## src/rtl/led_pwm_fader.sv

```systemverilog
// ----------------------------------------------------------------------------
// led_pwm_fader
//   PWM output stage for a 3-LED rotating pattern. It takes the active-low
//   pattern from the upstream counter and drives each LED with a PWM duty.
//   When a channel's on/off state changes, its duty ramps by one LSB per step
//   tick from its current value toward the new level. A rotation therefore
//   becomes a crossfade instead of a hard step.
//
// Ports
//   sys_clk     in   1         system clock, rising edge
//   sys_rst     in   1         synchronous active-high reset
//   enable      in   1         1 = run; 0 = LEDs dark, duties and step timer cleared
//   brightness  in   PWM_BITS  duty applied to a channel that is on
//   led_in      in   3         pattern from upstream, active-low (0 = on)
//   led_out     out  3         PWM LED drive, active-low (0 = lit)
//   busy        out  1         high while any channel is still ramping
// ----------------------------------------------------------------------------
module led_pwm_fader #(
    parameter int PWM_BITS    = 8,
    parameter int STEP_CYCLES = 24000
) (
    input  logic                sys_clk,
    input  logic                sys_rst,
    input  logic                enable,
    input  logic [PWM_BITS-1:0] brightness,
    input  logic [2:0]          led_in,
    output logic [2:0]          led_out,
    output logic                busy
);

    localparam int STEP_W = (STEP_CYCLES > 1) ? $clog2(STEP_CYCLES) : 1;
    localparam logic [STEP_W-1:0] STEP_LAST = STEP_W'(STEP_CYCLES - 1);

    typedef enum logic {
        IDLE = 1'b0,
        FADE = 1'b1
    } state_t;

    state_t              state;
    state_t              state_next;
    logic [2:0]          led_q;
    logic [PWM_BITS-1:0] pwm_cnt;
    logic [STEP_W-1:0]   step_cnt;
    logic                step_tick;
    logic [PWM_BITS-1:0] duty      [3];
    logic [PWM_BITS-1:0] target    [3];
    logic [PWM_BITS-1:0] duty_step [3];
    logic [2:0]          lit;
    logic                settled;

    assign step_tick = (step_cnt == STEP_LAST);
    assign busy      = (state == FADE);

    // Per-channel target, the candidate next duty for a step tick, and the
    // raw PWM compare. Each channel moves only one LSB per tick, so it can
    // never pass its target and never wraps.
    always_comb begin
        // NOTE: every signal assigned in always_comb gets a default first, so
        // no path leaves it unassigned and no latch is inferred.
        settled = 1'b1;
        lit     = 3'b000;
        for (int i = 0; i < 3; i++) begin
            target[i]    = led_q[i] ? '0 : brightness;
            duty_step[i] = duty[i];
            if (duty[i] < target[i]) begin
                duty_step[i] = duty[i] + PWM_BITS'(1);
            end else if (duty[i] > target[i]) begin
                duty_step[i] = duty[i] - PWM_BITS'(1);
            end
            if (duty[i] != target[i]) begin
                settled = 1'b0;
            end
            lit[i] = (pwm_cnt < duty[i]);
        end
    end

    // Next-state logic. The state register only follows it while enabled.
    always_comb begin
        state_next = state;
        case (state)
            IDLE:    if (!settled) state_next = FADE;
            FADE:    if (settled)  state_next = IDLE;
            default: state_next = IDLE;
        endcase
    end

    // NOTE: sequential state uses non-blocking assignments, so every register
    // samples the values from before the edge regardless of statement order.
    always_ff @(posedge sys_clk) begin
        if (sys_rst) begin
            led_q    <= 3'b111;
            pwm_cnt  <= '0;
            step_cnt <= '0;
            led_out  <= 3'b111;
            state    <= IDLE;
            // NOTE: duty is a three-entry register file, not a RAM, so it is
            // cleared here like any other register.
            for (int i = 0; i < 3; i++) begin
                duty[i] <= '0;
            end
        end else begin
            led_q   <= led_in;
            // The PWM counter keeps running while disabled; only the fade
            // machinery is held in its cleared state.
            pwm_cnt <= pwm_cnt + PWM_BITS'(1);
            if (!enable) begin
                led_out  <= 3'b111;
                step_cnt <= '0;
                state    <= IDLE;
                for (int i = 0; i < 3; i++) begin
                    duty[i] <= '0;
                end
            end else begin
                step_cnt <= step_tick ? '0 : step_cnt + STEP_W'(1);
                led_out  <= ~lit;
                state    <= state_next;
                if (step_tick) begin
                    for (int i = 0; i < 3; i++) begin
                        duty[i] <= duty_step[i];
                    end
                end
            end
        end
    end

endmodule

```

## config.mk

```make
export PLATFORM = asap7
export DESIGN_NAME = led_pwm_fader
export DESIGN_NICKNAME = d
export VERILOG_FILES = /design/src/rtl/led_pwm_fader.sv
export SDC_FILE = /design/constraint.sdc
export NUM_CORES = 1
export LEC_CHECK = 0
export ABC_CLOCK_PERIOD_IN_PS = 895
export BUFFER_PORTS_ARGS = -buffer_cell BUFx2_ASAP7_75t_R
export CAP_MARGIN = 20
export CORE_AREA = 1.5 1.5 13.5 13.7
export CORNER = BC
export CTS_CLUSTER_SIZE = 40
export DETAILED_ROUTE_END_ITERATION = 6
export DIE_AREA = 0 0 15 15.2
export GPL_ROUTABILITY_DRIVEN = 0
export SYNTH_ARGS = -nofsm -noshare
export SYNTH_HDL_FRONTEND = slang
export SYNTH_SLANG_ARGS = --single-unit
```

## constraint.sdc

```tcl
# times in ps, capacitances in fF
create_clock -name sys_clk -period 895 [get_ports sys_clk]
set_input_delay 134.25 -clock sys_clk [delete_from_list [all_inputs] [get_ports sys_clk]]
set_output_delay 134.25 -clock sys_clk [all_outputs]
set_load 2 [all_outputs]
```

==> results of run 1 <==
final timing paths:
| path | start | endpoint | slack [ps] | cells past startpoint |
|---|---|---|---|---|
| setup / recovery | brightness[3] | duty[0][22] | 478 | 14 |
| hold / removal | step_cnt[5] | step_cnt[5] | 46 | 2 |
| setup reg to reg | led_q[2] | duty[0][22] | 507 | 13 |
| hold reg to reg | step_cnt[5] | step_cnt[5] | 46 | 2 |
through the flow:
step                      setup WS, ps  cells  cell area, um2  util, %
after global routing             470.0    603           65.11    45.72
after floorplan                  450.0    524           62.71        -
final                            478.5    603           65.11    45.72
after CTS                        481.9    603           65.11    45.72
after global placement           431.9    595           63.82    44.81
after detailed placement         426.2    595           63.82    44.81
layer usage:
| layer | global-route usage, % | up-vias |
|---|---|---|
| M1 | - | 1832 |
| M5 | 1.419 | 0 |
| M2 | 16.43 | 2510 |
| M7 | 0 | - |
| M3 | 12.94 | 273 |
| M4 | 2.121 | 24 |
| M6 | 0 | 0 |
where the power goes:
| part | internal [W] | switching, W |
|---|---|---|
| Sequential | 0.0000916 | 0.00000311 |
| Combinational | 0.0000211 | 0.0000207 |
| Clock | 0.0000297 | 0.0000319 |
final cells by class:
class                      instances  area [um2]  share of cell area (%)
sequential                        54       15.75                   24.18
clock inverter                     1      0.3208                  0.4926
tap                               88       2.566                   3.941
inverter                          59       2.668                   4.098
timing repair buffer              17       1.239                   1.903
multi-input combinational        377       41.60                   63.88
clock buffer                       7      0.9769                   1.500
flip-flops by register name, indices dropped and copies added (netlist names):
signal / cells
duty: 24
step_cnt: 15
pwm_cnt: 8
led_out: 3
led_q: 3
busy: 1
worst reg2reg max path: stages (launching register included):
cell and delay, ps:
DFFHQNx1 66, INVx1 35, OR5x1 40, AO32x1 21, AO21x1 30, NAND2x1 33, INVx1 15, FAx1 27
INVx1 16, OR5x1 34, AND3x1 14, AO21x1 16, XNOR2x2 20, AO22x1 16
cells in the mapped netlist (all sizes together):
master / n
AO31: 3
OAI22: 3
OA22: 1
AO32: 4
NOR2: 15
AOI221: 1
AOI211: 4
AO222: 1
AND3: 35
MAJ: 11
AOI21: 9
AND2: 19
OA211: 18
NAND2: 30
XNOR2: 21
OAI21: 14
XOR2: 11
OR2: 20
OR4: 12
OA21: 16
AO21: 38
AO221: 5
INV: 59
AND5: 9
DFFHQN: 54
NOR3: 1
FA: 3
OA31: 4
AND4: 13
AO22: 7
AOI22: 3
BUF: 34
OR5: 7
OR3: 34
NAND3: 5
kinds of logic after synthesis:
logic type | after synthesis | synth area share, %
adder cells (fa/ha/maj) | 14 | 3.278
XOR/XNOR | 32 | 8.231
AO/OA/AOI/OAI | 131 | 24.76
AND/OR/NAND/NOR | 200 | 30.06
flip-flops | 54 | 25.11
buffers and inverters | 93 | 8.556
cell usage in the layout (no fill, tap or decap), drive strengths merged:
cell type / count
AND2: 19
AND3: 35
AND4: 13
AND5: 9
AO21: 38
AO22: 7
AO221: 5
AO222: 1
AO31: 3
AO32: 4
AOI21: 9
AOI211: 4
AOI22: 3
AOI221: 1
BUF: 24
CKINVDC: 1
DFFHQN: 54
FA: 3
INV: 59
MAJ: 11
NAND2: 30
NAND3: 5
NOR2: 15
NOR3: 1
OA21: 16
OA211: 18
OA22: 1
OA31: 4
OAI21: 14
OAI22: 3
OR2: 20
OR3: 34
OR4: 12
OR5: 7
XNOR2: 21
XOR2: 11
==> summary.txt, run 1 <==
Final Net Count: 531
Sequential share of the synthesized area: 25.11%
Post-CTS setup buffer count: 0
Slew @ Worst Pin: 85.96 ps
Number of setup violations in the final report: 0
Initial Util: 44.03%
Core footprint: 142.4 um2
Wirelength per Cell: 2.126 um
Share of cells above drive strength 1: 29.71%
Die ar.: 228.0 um2
CTS root buffer: BUFx4
Achievable frequency: 2.401 GHz
Die height: 15.20 um
Post-DP HPWL: 989.3 um
Antenna fix cells: 0
Synth Register Bits: 54
Slowest Stage Delay on Critical Path: 38 ps
RSZ-0062 raised after global routing: no
Longest Clk Path Bufs: 2
Power Density: 3044 mW/mm2
Peak supply drop: 780.3 uV
Iteration-0 DRC Markers: 163
Count of different cell masters after synthesis: 43
Pwr Total: 0.0001982 W
Number of buffers added on ports: 17
M3 WL post-DR: 593 um
Gr usage total: 6.790%
Average cell area after synthesis: 0.1197 um2
Minimum clock period: 416.5 ps
TritonCTS clock tree: built
H-tree Lvls: 2
Setup TNS: 0 ps
CP required: 933 ps
Worst skew pair latency: 47 ps
Static leakage: 43.54 nW
Wire length on M4: 106 um
Clk slew on worst S/H paths: 23 ps
Crit-path most repeated cell: INVx1
CP Buf/Inv Count: 4
Number of global-route vias before repair: 4111
Cell taking the most area after synthesis: DFFHQNx1
TritonCTS Buffers: 5
Yosys Warn Count: 1
MaxCap Viol Count: 0
CP delay by family, top: simple AND/OR/NAND/NOR gates
Slew Viols, Final: 0
Filler instances: 747
Total number of vias: 4639
CTS Sinks: 54
Hold Violations, Final: 0
Largest net degree at the start of global routing: 18
Post-Route WL: 1.282 mm
Synthesized instance count: 524
Vias/cell: 7.693
Run status: finished, final reports clean
Row cnt: 44
Final Skew: 3.698 ps
Top post-synthesis cells by area: DFFHQNx1 25%, AO21x1 5.3%, AND3x1 4.9%, XNOR2x2 4.9%, OR3x1 4.5%
I/O pins: 18
CP max stage cell: OR5x1
Max Fanout on Critical Path: 7
First-pass GRT wire length: 2.026 mm
Post-Syn Area: 62.71 um2
GRT overflow: 0
Period utilisation layout: 46.54%
Crit-path cells: BUFx2, INVx1, OR5x1, AO32x1, AO21x1, NAND2x1, INVx1, FAx1, INVx1, OR5x1, AND3x1, AO21x1, XNOR2x2, AO22x1
Critical path arrival: 455 ps
Top cell type's share of synthesized area: 25.11%
Worst Setup End Kind: flip-flop
Top layer in use: M5
Wl on M2: 560 um
Post-CTS sizing: 0
Worst hold margin: 46.03 ps
Die X: 15 um
Worst min-delay path category: flip-flop to flip-flop
Startpoint Class: input port
Number of routed nets with antenna violations: 0
Synthesis-to-layout area growth: 3.836%
Syn Nets: 541
DRC: 0
Max-slew headroom: 73.14%
1st-pass router iterations: 4
Crit Path Class: input port to flip-flop
CTS Hold Bufs: 0
(Power assumes the default switching activity.)
==> inputs of run 2 (changes only) <==
--- a/config.mk
+++ b/config.mk
@@ -5,14 +5,15 @@
 export SDC_FILE = /design/constraint.sdc
 export NUM_CORES = 1
 export LEC_CHECK = 0
-export ABC_CLOCK_PERIOD_IN_PS = 895
+export ABC_AREA = 1
+export ABC_CLOCK_PERIOD_IN_PS = 370
 export BUFFER_PORTS_ARGS = -buffer_cell BUFx2_ASAP7_75t_R
 export CAP_MARGIN = 20
-export CORE_AREA = 1.5 1.5 13.5 13.7
+export CORE_AREA = 1.5 1.5 13.8 14
 export CORNER = BC
 export CTS_CLUSTER_SIZE = 40
 export DETAILED_ROUTE_END_ITERATION = 6
-export DIE_AREA = 0 0 15 15.2
+export DIE_AREA = 0 0 15.3 15.5
 export GPL_ROUTABILITY_DRIVEN = 0
 export SYNTH_ARGS = -nofsm -noshare
 export SYNTH_HDL_FRONTEND = slang
==> constraint.sdc (replaced) <==
# times in ps, capacitances in fF
create_clock -name sys_clk -period 370 [get_ports sys_clk]
set_input_delay 55.5 -clock sys_clk [delete_from_list [all_inputs] [get_ports sys_clk]]
set_output_delay 55.5 -clock sys_clk [all_outputs]
set_load 2 [all_outputs]
==> summary.txt, run 2 <==
Wire length on M4: 74 um (-30%)
DRC: 0 (unchanged)
Max Fanout on Critical Path: 14 (+7)
Switching Fraction: 32.71% (+4.6 points)
Worst Setup End Kind: flip-flop
Count leader, synth: INVx1
Post-Route WL: 1.245 mm (-2.9%)
TritonCTS Buffers: 5 (unchanged)
Average cell area after synthesis: 0.1193 um2 (-0.30%)
CP Buf/Inv Count: 1 (-3)
Power Density: 6610 mW/mm2 (+120%)
Number of setup violations in the final report: 0 (unchanged)
Number of routed nets with antenna violations: 0 (unchanged)
Longest Clk Path Bufs: 2 (unchanged)
Slew Viols, Final: 0 (unchanged)
Worst skew pair latency: 47 ps (about the same)
Number of global-route vias before repair: 4130 (+0.46%)
Final Skew: 3.349 ps (-0.3486 ps)
Setup WS post-layout: 61.54 ps (-416.9 ps)
Final Net Count: 576 (+8.5%)
Clk slew on worst S/H paths: 24 ps (about the same)
Share of cells above drive strength 1: 26.25% (-3.5 points)
Antenna fix cells: 0 (unchanged)
Critical path arrival: 348 ps (-107 ps)
CP max stage cell: DFFHQNx1
Post-CTS setup buffer count: 0 (unchanged)
RSZ-0062 raised after global routing: no
First-pass GRT wire length: 1.993 mm (-1.6%)
CTS root buffer: BUFx4
Worst hold margin: 20.02 ps (-26.01 ps)
Worst min-delay path category: input port to flip-flop
Wl on M2: 544 um (-2.9%)
CTS Hold Bufs: 0 (unchanged)
Post-CTS sizing: 0 (unchanged)
Gr usage total: 6.529% (-0.26 points)
Yosys Warn Count: 1 (unchanged)
Startpoint Class: flip-flop
Core footprint: 148.9 um2 (+4.6%)
Total number of vias: 4435 (-4.4%)
Crit-path cells: NAND2x1, XOR2x2, NOR2x1, AOI21x1, OAI21x1, BUFx3, XOR2x2, NAND2x1, NOR2x1, OAI21x1, NAND2x1, OAI21x1
Synthesis-to-layout area growth: 3.457%
P_sw: 0.0001482 W (+170%)
Top post-synthesis cells by area: DFFHQNx1 24%, XOR2x2 10%, NOR2x1 7.8%, AOI21x1 7.6%, NAND2x1 6.9%
Static leakage: 46.57 nW (+7.0%)
Slowest Stage Delay on Critical Path: 80 ps (+42 ps)
Post-DP HPWL: 999.1 um (+0.99%)
Number of flip-flops in the largest register: 24 (unchanged)
CP delay by family, top: simple AND/OR/NAND/NOR gates
Minimum clock period: 308.5 ps
Most frequent cells in the layout: 83 x INVx1, 59 x NOR2x1, 54 x DFFHQNx1
Count of different cell masters after synthesis: 36 (-16%)
Top cell type's share of synthesized area: 23.78% (-1.3 points)
Die ar.: 237.2 um2 (+4.0%)
Largest net degree at the start of global routing: 19 (+1)
Sequential share of the synthesized area: 23.78% (-1.3 points)
Vias/cell: 6.823 (-11%)
Pint: 0.0003047 W (+110%)
Seq pwr share: 49.4% (+1.6 points)
Max-slew headroom: 65.23% (-7.9 points)
Combinational share of power: 23.4% (+2.3 points)
Largest registers: duty x24, step_cnt x15, pwm_cnt x8
Die height: 15.50 um (+2.0%)
Peak supply drop: 1946 uV (+150%)
Slew @ Worst Pin: 111.3 ps (+25.32 ps)
CTS Sinks: 54 (unchanged)
Top FF cell, synth: DFFHQNx1
Wirelength per Cell: 1.915 um (-9.9%)
Hold Startpoint: led_in[0]
TritonCTS clock tree: built
Pwr Total: 0.0004529 W (+130%)
RR Startpoint: led_q[0]
Number of buffers added on ports: 17 (unchanged)
Critical path startpoint: led_q[0]
M3 WL post-DR: 598 um (+0.84%)
Syn Nets: 572 (+5.7%)
Part of the power in the clock network: 27.1% (-4.0 points)
Synth top cells by count: 83 x INVx1, 59 x NOR2x1, 54 x DFFHQNx1
I/O pins: 18 (unchanged)
Setup TNS: 0 ps (unchanged)
Hold Violations, Final: 0 (unchanged)
Initial Util: 44.46% (+0.43 points)
Crit Path Class: flip-flop to flip-flop
MaxCap Viol Count: 0 (unchanged)
Cell taking the most area after synthesis: DFFHQNx1
Die X: 15.30 um (+2.0%)
Reg with most FFs: duty
Run status: finished, final reports clean
Row cnt: 45 (+2.3%)
Commonest non-fill, non-tap cell in the layout: INVx1
H-tree Lvls: 2 (unchanged)
Period utilisation layout: 83.37%
Fin util: 46.00% (+0.28 points)
Achievable frequency: 3.242 GHz
Synthesized instance count: 555 (+5.9%)
1st-pass router iterations: 4 (unchanged)
GRT overflow: 0 (unchanged)
Pre-CTS setup slack: 53.39 ps (-372.8 ps)
CP required: 410 ps (-523 ps)
Synth Register Bits: 54 (unchanged)
Post-Syn Area: 66.22 um2 (+5.6%)
Asr flop ratio synth: 0% (unchanged)
Iteration-0 DRC Markers: 78 (-52%)
## run 2: area by class of cell
| class | count | area, um2 |
|---|---|---|
| clock inverter | 3 | 0.3062 |
| inverter | 83 | 3.630 |
| fill | 782 | 80.42 |
| multi-input combinational | 393 | 44.02 |
| tap | 90 | 2.624 |
| sequential | 54 | 15.75 |
| timing repair buffer | 22 | 1.677 |
| clock buffer | 5 | 0.5103 |
## run 2: routing by layer
metal | track usage, % | up-vias | share of wire, %
M1 | - | 1788 | -
M2 | 15.64 | 2493 | 44
M3 | 12.69 | 135 | 48
M4 | 1.666 | 19 | 5.9
M5 | 1.696 | 0 | 2.2
M6 | 0 | 0 | 0
M7 | 0 | - | 0
## run 2: worst paths after layout
check	cells past startpoint	slack, ps	end
setup reg to reg	12	62	duty[0][6]
hold reg to reg	1	45	step_cnt[0]
hold / removal	2	20	led_q[0]
setup / recovery	12	62	duty[0][6]
## run 2: per-stage QoR
step           instance area (um2)  instances
2_1_floorplan                66.22        555
3_3_place_gp                 67.69        642
3_5_place_dp                 67.69        642
4_1_cts                      68.51        650
5_1_grt                      68.51        650
6_report                     68.51        650
## run 2: logic make-up after synthesis
logic type | count (synthesis) | share of synthesized area (%)
fa+ha+maj | 12 | 2.708
simple gates | 184 | 26.42
flops | 54 | 23.78
buf+inv | 108 | 9.753
xor+xnor | 49 | 12.00
compound gates | 148 | 25.34
## run 2: power groups by stage
stage          Combinational, W  Clock [W]  Sequential (W)
2_1_floorplan          0.000105          0        0.000231
3_3_place_gp           0.000105          0        0.000233
3_5_place_dp           0.000106          0        0.000233
4_1_cts                0.000106   0.000125        0.000224
5_1_grt                0.000110   0.000131        0.000224
6_report               0.000106   0.000123        0.000224
